File: src/rtl/usiq_byte_packer.sv
// Packs 24-bit IQ samples from a showahead FIFO into an MSB-first byte stream, in bursts of BURST samples.
// Optional macro USIQ_SYNC_EN prefixes every burst with three 0x7F sync bytes.
module usiq_byte_packer #(
  parameter int unsigned BURST = 63
) (
  input  logic        clk,
  input  logic        rst_n,
  input  logic [23:0] us_tdata,
  input  logic        us_tvalid,
  output logic        us_tready,
  input  logic        us_tlast,
  input  logic [1:0]  us_tuser,
  input  logic [10:0] us_tlength,
  output logic [7:0]  tx_tdata,
  output logic        tx_tvalid,
  input  logic        tx_tready,
  output logic        tx_tlast,
  output logic [1:0]  tx_tuser
);

  localparam int unsigned CLOG = $clog2(BURST + 1);
  localparam int unsigned CW   = (CLOG < 6) ? 6 : CLOG;

`ifdef USIQ_SYNC_EN
  typedef enum logic [2:0] {S_IDLE, S_SYNC, S_LOAD, S_B2, S_B1, S_B0} state_t;
`else
  typedef enum logic [2:0] {S_IDLE, S_LOAD, S_B2, S_B1, S_B0} state_t;
`endif

  state_t          state_q, state_d;
  logic [23:0]     samp_q, samp_d;
  logic [1:0]      user_q, user_d;
  logic            last_q, last_d;
  logic [CW-1:0]   cnt_q, cnt_d;
  logic [CW-1:0]   cnt_inc;
`ifdef USIQ_SYNC_EN
  logic [1:0]      sync_q, sync_d;
`endif

  assign cnt_inc = cnt_q + CW'(1);

  always_ff @(posedge clk or negedge rst_n) begin
    if (!rst_n) begin
      state_q <= S_IDLE;
      samp_q  <= '0;
      user_q  <= '0;
      last_q  <= 1'b0;
      cnt_q   <= '0;
`ifdef USIQ_SYNC_EN
      sync_q  <= '0;
`endif
    end else begin
      state_q <= state_d;
      samp_q  <= samp_d;
      user_q  <= user_d;
      last_q  <= last_d;
      cnt_q   <= cnt_d;
`ifdef USIQ_SYNC_EN
      sync_q  <= sync_d;
`endif
    end
  end

  // Byte outputs decode directly from registered state and captured sample,
  // so the async reset clears them in the same cycle.
  always_comb begin
    state_d   = state_q;
    samp_d    = samp_q;
    user_d    = user_q;
    last_d    = last_q;
    cnt_d     = cnt_q;
`ifdef USIQ_SYNC_EN
    sync_d    = sync_q;
`endif
    us_tready = 1'b0;
    tx_tdata  = '0;
    tx_tvalid = 1'b0;
    tx_tlast  = 1'b0;
    tx_tuser  = '0;
    case (state_q)
      S_IDLE: begin
        cnt_d = '0;
        if (us_tlength >= 11'(BURST)) begin
`ifdef USIQ_SYNC_EN
          sync_d  = '0;
          state_d = S_SYNC;
`else
          state_d = S_LOAD;
`endif
        end
      end
`ifdef USIQ_SYNC_EN
      S_SYNC: begin
        tx_tvalid = 1'b1;
        tx_tdata  = 8'h7F;
        if (tx_tready) begin
          if (sync_q == 2'd2) state_d = S_LOAD;
          else                sync_d  = sync_q + 2'd1;
        end
      end
`endif
      S_LOAD: begin
        us_tready = us_tvalid;
        if (us_tvalid) begin
          samp_d  = us_tdata;
          user_d  = us_tuser;
          cnt_d   = cnt_inc;
          last_d  = us_tlast || (cnt_inc >= CW'(BURST));
          state_d = S_B2;
        end
      end
      S_B2: begin
        tx_tvalid = 1'b1;
        tx_tdata  = samp_q[23:16];
        tx_tuser  = user_q;
        if (tx_tready) state_d = S_B1;
      end
      S_B1: begin
        tx_tvalid = 1'b1;
        tx_tdata  = samp_q[15:8];
        tx_tuser  = user_q;
        if (tx_tready) state_d = S_B0;
      end
      S_B0: begin
        tx_tvalid = 1'b1;
        tx_tdata  = samp_q[7:0];
        tx_tuser  = user_q;
        tx_tlast  = last_q;
        if (tx_tready) begin
          if (last_q) begin
            cnt_d   = '0;
            state_d = S_IDLE;
          end else begin
            state_d = S_LOAD;
          end
        end
      end
      default: state_d = S_IDLE;
    endcase
  end

endmodule

File: config.mk
export PLATFORM = ihp-sg13g2
export DESIGN_NAME = usiq_byte_packer
export DESIGN_NICKNAME = d
export VERILOG_FILES = /design/src/rtl/usiq_byte_packer.sv
export SDC_FILE = /design/constraint.sdc
export NUM_CORES = 1
export LEC_CHECK = 0
export ABC_AREA = 1
export BUFFER_PORTS_ARGS = -buffer_cell sg13g2_buf_2
export CORE_AREA = 18 18 104 107
export CTS_BUF_LIST = sg13g2_buf_16
export DETAILED_ROUTE_END_ITERATION = 10
export DIE_AREA = 0 0 122 125
export GPL_TIMING_DRIVEN = 0
export PLACE_DENSITY_LB_ADDON = 0.15
export SETUP_SLACK_MARGIN = 0.3
export SLEW_MARGIN = 20
export SYNTH_ARGS = -nofsm -noshare
export SYNTH_HDL_FRONTEND = slang
export SYNTH_SLANG_ARGS = --single-unit
export TNS_END_PERCENT = 5
File: constraint.sdc
create_clock -name clk -period 1.3 [get_ports clk]
set_input_delay 0.39 -clock clk [delete_from_list [all_inputs] [get_ports clk]]
set_output_delay 0.39 -clock clk [all_outputs]
set_load 0.03 [all_outputs]
==> results.py, run 1 <==
metrics = {
    "critical_path": {
        "slowest_delay_ps": 210,
        "regToRegEndpoint": "samp_q[18]$_DFFE_PN0P_",
        "crit_type": "reg2out",
        "rr_worst_depth": 10,
        "worstPathCellList": "inv_4 > nand2_2 > nor2_2 > buf_8 > nand2_1 > nand3_1 > buf_2",
        "endpoint_kind": "output pin",
        "rrSetupSlack_ps": 170,
        "worst_ep_required_time_ps": 910,
        "critPathSlowestCell": "dfrbpq_2",
        "crit_arrival_ps": 890,
        "start_kind": "flop",
        "path_max_fanout": 8,
        "timing.rr.start": "state_q[2]$_DFFE_PN0P_",
    },
    "layout": {
        "final_area_sq_mm": 0.00471,
        "utilization_pct": 63.5,
        "fill_cells": 373,
        "fin_cells": 279,
        "area_delta_synth_final_pct": 45.7,
        "antennaDiodeCount": 0,
        "final_nets": 316,
        "drive_above_1_share_pct": 36.9,
    },
    "global_routing": {
        "grt_pass1_vias": 1654,
        "grt_overflow": 0,
        "antenna_found_initial": 0,
        "track_usage_pct": 6.26,
        "grt_pass1_wl_microns": 10400,
        "grt_max_degree": 9,
    },
    "yosys": {
        "syn_nets": 226,
        "ys_ff_latch": 36,
        "synth_cell_types": 19,
        "yosys.area.top_type": "dfrbpq_1",
        "synth_commonest_cells": "nand2_1 (53), dfrbpq_1 (36), mux2_1 (26)",
        "netlist.area_leader.share_pct": 54.5,
        "ys_top_cells_by_area": "dfrbpq_1 (55%), mux2_1 (15%), nand2_1 (12%)",
        "yosysMostFrequentCell": "nand2_1",
        "synth-warning-count": 1,
        "synth_area_sq_mm": 0.00324,
        "netlist_instances": 184,
        "synth_flop_cell": "dfrbpq_1",
        "syn_avg_cell_area_sq_um": 17.6,
        "ys_seq_area_share_pct": 54.5,
    },
    "placement": {
        "preCtsSetupSlack_ps": -55.3,
        "routabilityCongestion": 0.535,
        "dpl.cell_count": 247,
        "numPortBuffers": 54,
        "placed_area_sq_mm": 0.00381,
        "hpwl_microns": 4910,
    },
    "sta": {
        "finalSetupTns_ps": 0,
        "drv_fanout": 0,
        "finalSetupViolations": 0,
        "holdWs_ps": 278,
        "period_minus_slack_ps": 1280,
        "worstMarginPinSlew_ps": 238,
        "slew_viol_final": 0,
        "hold_viol_final": 0,
        "rsz0062_at_grt": "true",
        "max_clock_freq_mhz": 780,
        "maxSlewHeadroom_pct": 90.5,
        "fin_crit_sh_pct": 98.6,
        "skew_ps": 1.29,
        "setup_slack_ps": 18.8,
    },
    "power": {
        "max-vdd-ir-drop_uv": 8080,
        "design_power_total_mw": 5.71,
        "p_per_area_mw_per_mm2": 1210,
        "leakagePower_nw": 213,
    },
    "cts": {
        "cts_tree": "done",
        "clk_latency_ps": 160,
        "cts_root_buf": "buf_16",
        "cts_hold_buf": 0,
        "htree_num_levels": 3,
        "clock_sinks": 36,
        "cts_buffer_depth": 2,
        "clkTransAtPathRegs_ps": 20,
        "cts_buffers": 9,
    },
    "run": {
        "maxCapViolCount": 0,
    },
    "floorplanning": {
        "start_util_pct": 43.6,
        "core_area_sq_mm": 0.00743,
        "taps": 0,
        "num_rows": 23,
        "die_h_microns": 125,
        "dieArea_sq_mm": 0.0153,
        "dieWidth_microns": 122,
        "ios": 55,
    },
    "routing": {
        "first_pass_iters": 4,
        "wl_microns": 6750,
        "drt_iter0_drc": 43,
        "viasPerCell": 5.38,
        "wl_per_cell_microns": 24.2,
        "drc": 0,
        "ant_nets": 0,
        "vias": 1501,
    },
    "min_path": {
        "holdCritStartpoint": "cnt_q[4]$_DFFE_PN0P_",
        "hold_path_class": "reg2reg",
        "holdPathStages": 2,
        "hold_path_end": "cnt_q[4]$_DFFE_PN0P_",
    },
    "run_status": {
        "status": "finished clean",
    },
}
-- state kept, by name, summed over array words and instances (netlist names) --
signal,count
state_q,3
cnt_q,6
samp_q,24
user_q,2
last_q,1
-- layout by cell type (no fill, tap or decap) --
cell,count
nand4_1,3
nor2_2,6
buf_16,15
nor2b_2,2
a22oi_1,1
nand2_1,45
nand2b_1,2
a21oi_2,1
nor2_1,10
a21oi_1,4
inv_2,2
buf_4,1
buf_8,6
nor2b_1,1
buf_1,14
inv_4,3
inv_1,17
o21ai_1,5
nor3_1,2
dfrbpq_1,33
xor2_1,1
nand2_2,9
nand3_1,12
buf_2,55
dfrbpq_2,3
mux2_1,26
-- worst max path at each step --
stage | end | from | depth (start not counted)
3_3_place_gp | us_tready | us_tvalid | 5
5_1_grt | tx_tdata[2] | state_q[2]$_DFFE_PN0P_ | 7
4_1_cts | tx_tdata[4] | state_q[2]$_DFFE_PN0P_ | 6
2_1_floorplan | tx_tuser[0] | state_q[1]$_DFFE_PN0P_ | 5
3_5_place_dp | samp_q[20]$_DFFE_PN0P_ | us_tvalid | 6
6_report | tx_tdata[4] | state_q[2]$_DFFE_PN0P_ | 7
-- cells by family after synthesis --
group / Yosys count / synth area share [%]
flip-flops: 36 / 54.5
AND/OR/NAND/NOR: 92 / 22.4
AO/OA/AOI/OAI: 11 / 3.14
XOR/XNOR: 1 / 0.449
multiplexers: 26 / 14.6
buffers and inverters: 18 / 4.94
-- report_power, final --
part / switching (mW) / internal [mW] / total (mW)
Sequential: 0.204 / 2.20 / 2.41
Clock: 0.392 / 1.02 / 1.41
Combinational: 0.883 / 1.01 / 1.90
Total: 1.48 / 4.23 / 5.71
-- final cells by class --
| type | count | area (sq um) | area share (%) |
|---|---|---|---|
| plain buffers | 3 | 114 | 2.42 |
| clock buffers | 9 | 408 | 8.66 |
| clock inverters | 7 | 38.1 | 0.808 |
| inverters | 15 | 102 | 2.16 |
| multi-input cells | 130 | 1370 | 29.0 |
| flip-flops and latches | 36 | 1770 | 37.5 |
| repair buffers | 79 | 914 | 19.4 |
-- what timing repair did --
action,in CTS,in global routing
gates resized for setup,15,29
endpoints found under the setup margin,44,56
setup buffers,13,3
pin swaps,7,9
cloned,0,0
-- critical path, delay by kind of cell, from the launching register on --
family / cells / cell delay (ps)
AND/OR/NAND/NOR: 4 / 260
flip-flops: 1 / 210
buffers and inverters: 3 / 260
-- routing by layer --
| layer | GRT usage [%] | vias to the layer above | wire length [microns] |
|---|---|---|---|
| Metal5 | 0 | - | 0 |
| Metal4 | 0 | 0 | 30 |
| Metal3 | 10.2 | 10 | 2940 |
| Metal2 | 15.4 | 665 | 3780 |
| Metal1 | - | 826 | - |
Power figures use the tool's default switching activity.
==> inputs of run 2 (changes only) <==
Settings changed: CORE_AREA 18 18 104 107 to 22 22 108 111, DIE_AREA 0 0 122 125 to 0 0 130 133.
==> results.py, run 2 (same netlist as run 1, synthesis figures left out) <==
metrics = {
    "power": {
        "p_per_area_mw_per_mm2": 1220,
        "max-vdd-ir-drop_uv": 7030,
        "design_power_total_mw": 5.73,
        "leakagePower_nw": 215,
    },
    "cts": {
        "cts_buffer_depth": 2,
        "clkTransAtPathRegs_ps": 20,
        "cts_buffers": 9,
        "htree_num_levels": 3,
        "clock_sinks": 36,
        "clk_latency_ps": 160,
        "cts_tree": "done",
        "cts_root_buf": "buf_16",
    },
    "sta": {
        "drv_fanout": 0,
        "fin_crit_sh_pct": 98.8,
        "maxSlewHeadroom_pct": 94.0,
        "skew_ps": 2.13,
        "finalSetupViolations": 0,
        "hold_viol_final": 0,
        "period_minus_slack_ps": 1280,
        "worstMarginPinSlew_ps": 151,
        "rsz0062_at_grt": "true",
        "setup_slack_ps": 15.3,
        "max_clock_freq_mhz": 778,
        "slew_viol_final": 0,
    },
    "global_routing": {
        "track_usage_pct": 5.89,
        "grt_pass1_vias": 1625,
        "grt_pass1_wl_microns": 10900,
        "grt_overflow": 0,
        "grt_max_degree": 9,
        "antenna_found_initial": 0,
    },
    "critical_path": {
        "rr_worst_depth": 10,
        "endpoint_kind": "output pin",
        "crit_top_cell": "nand2_2",
        "crit_arrival_ps": 890,
        "critPathSlowestCell": "dfrbpq_2",
        "crit_type": "reg2out",
        "path_max_fanout": 8,
        "start_kind": "flop",
        "worst_ep_required_time_ps": 910,
        "worstPathCellList": "inv_4 > nand2_2 > nor2_2 > buf_8 > nand2_2 > nand3_1 > buf_4",
        "slowest_delay_ps": 210,
    },
    "layout": {
        "top_regs": "samp_q x24, cnt_q x6, state_q x3",
        "final_common_cell": "buf_2",
        "final_area_sq_mm": 0.00470,
        "utilization_pct": 62.9,
        "largest_register_ff_count": 24,
        "drive_above_1_share_pct": 38.8,
        "final_nets": 313,
        "antennaDiodeCount": 0,
        "top_register": "samp_q",
        "area_delta_synth_final_pct": 45.2,
        "layout_common_cells": "buf_2 (54), nand2_1 (44), dfrbpq_1 (33)",
        "fin_cells": 276,
    },
    "floorplanning": {
        "dieArea_sq_mm": 0.0173,
        "taps": 0,
        "start_util_pct": 43.3,
        "num_rows": 23,
        "ios": 55,
        "dieWidth_microns": 130,
        "core_area_sq_mm": 0.00747,
        "die_h_microns": 133,
    },
    "routing": {
        "first_pass_iters": 4,
        "highest_layer": "Metal4",
        "wl_per_cell_microns": 26.9,
        "drt_iter0_drc": 56,
        "wl_metal4_microns": 23,
        "vias": 1537,
        "wl_microns": 7440,
        "viasPerCell": 5.57,
        "drc": 0,
        "drt-metal2-wl_microns": 4300,
        "ant_nets": 0,
        "metal3WireLength_microns": 3120,
    },
    "placement": {
        "hpwl_microns": 5460,
        "dpl.cell_count": 248,
        "routabilityCongestion": 0.527,
        "placed_area_sq_mm": 0.00382,
        "numPortBuffers": 54,
        "preCtsSetupSlack_ps": -73.8,
    },
    "run": {
        "maxCapViolCount": 0,
    },
    "run_status": {
        "status": "finished clean",
    },
    "min_path": {
        "holdPathStages": 2,
        "hold_path_class": "reg2reg",
    },
}
run 2: critical path: cells and delay by family (launching register included):
| family | cells | cell delay, ps |
|---|---|---|
| buffers and inverters | 3 | 260 |
| and+or+nand+nor | 4 | 260 |
| DFF | 1 | 210 |
run 2: stage by stage:
step | hold slack, ps | setup TNS (ps)
final | 290 | 0
after floorplan | 262 | 0
after detailed placement | 279 | -1590
after CTS | 285 | 0
after global routing | 310 | -354
after global placement | 277 | -5.18
run 2: timing repair:
action	CTS	global route
setup endpoints to repair	65	69
setup buffers	8	4
pin swaps	7	6
resized for setup	16	31
hold buffers	0	0
run 2: final timing paths:
path | startpoint | to | slack (ps)
hold / removal | cnt_q[4]$_DFFE_PN0P_ | cnt_q[4]$_DFFE_PN0P_ | 290
max in group asynchronous | rst_n | samp_q[19]$_DFFE_PN0P_ | 360
setup / recovery | state_q[2]$_DFFE_PN0P_ | tx_tdata[5] | 20
hold reg to reg | cnt_q[4]$_DFFE_PN0P_ | cnt_q[4]$_DFFE_PN0P_ | 290
setup reg to reg | state_q[2]$_DFFE_PN0P_ | samp_q[16]$_DFFE_PN0P_ | 160
min in group asynchronous | rst_n | samp_q[2]$_DFFE_PN0P_ | 570
run 2: routing by layer:
metal,up-vias,GRT usage (%)
Metal3,8,9.16
Metal1,818,-
Metal2,711,15.2
Metal5,-,0
Metal4,0,0
run 2: final cells by class:
class	count	area [sq um]
inverter	15	103
multi-input combinational	130	1370
sequential	36	1770
clock buffer	9	408
timing repair buffer	76	894
buffer	3	114
clock inverter	7	38.1
fill	388	2770
run 2: where the power goes:
| part | switching (mW) | total [mW] | internal, mW |
|---|---|---|---|
| Clock | 0.393 | 1.41 | 1.02 |
| Sequential | 0.210 | 2.41 | 2.20 |
| Combinational | 0.896 | 1.90 | 1.01 |
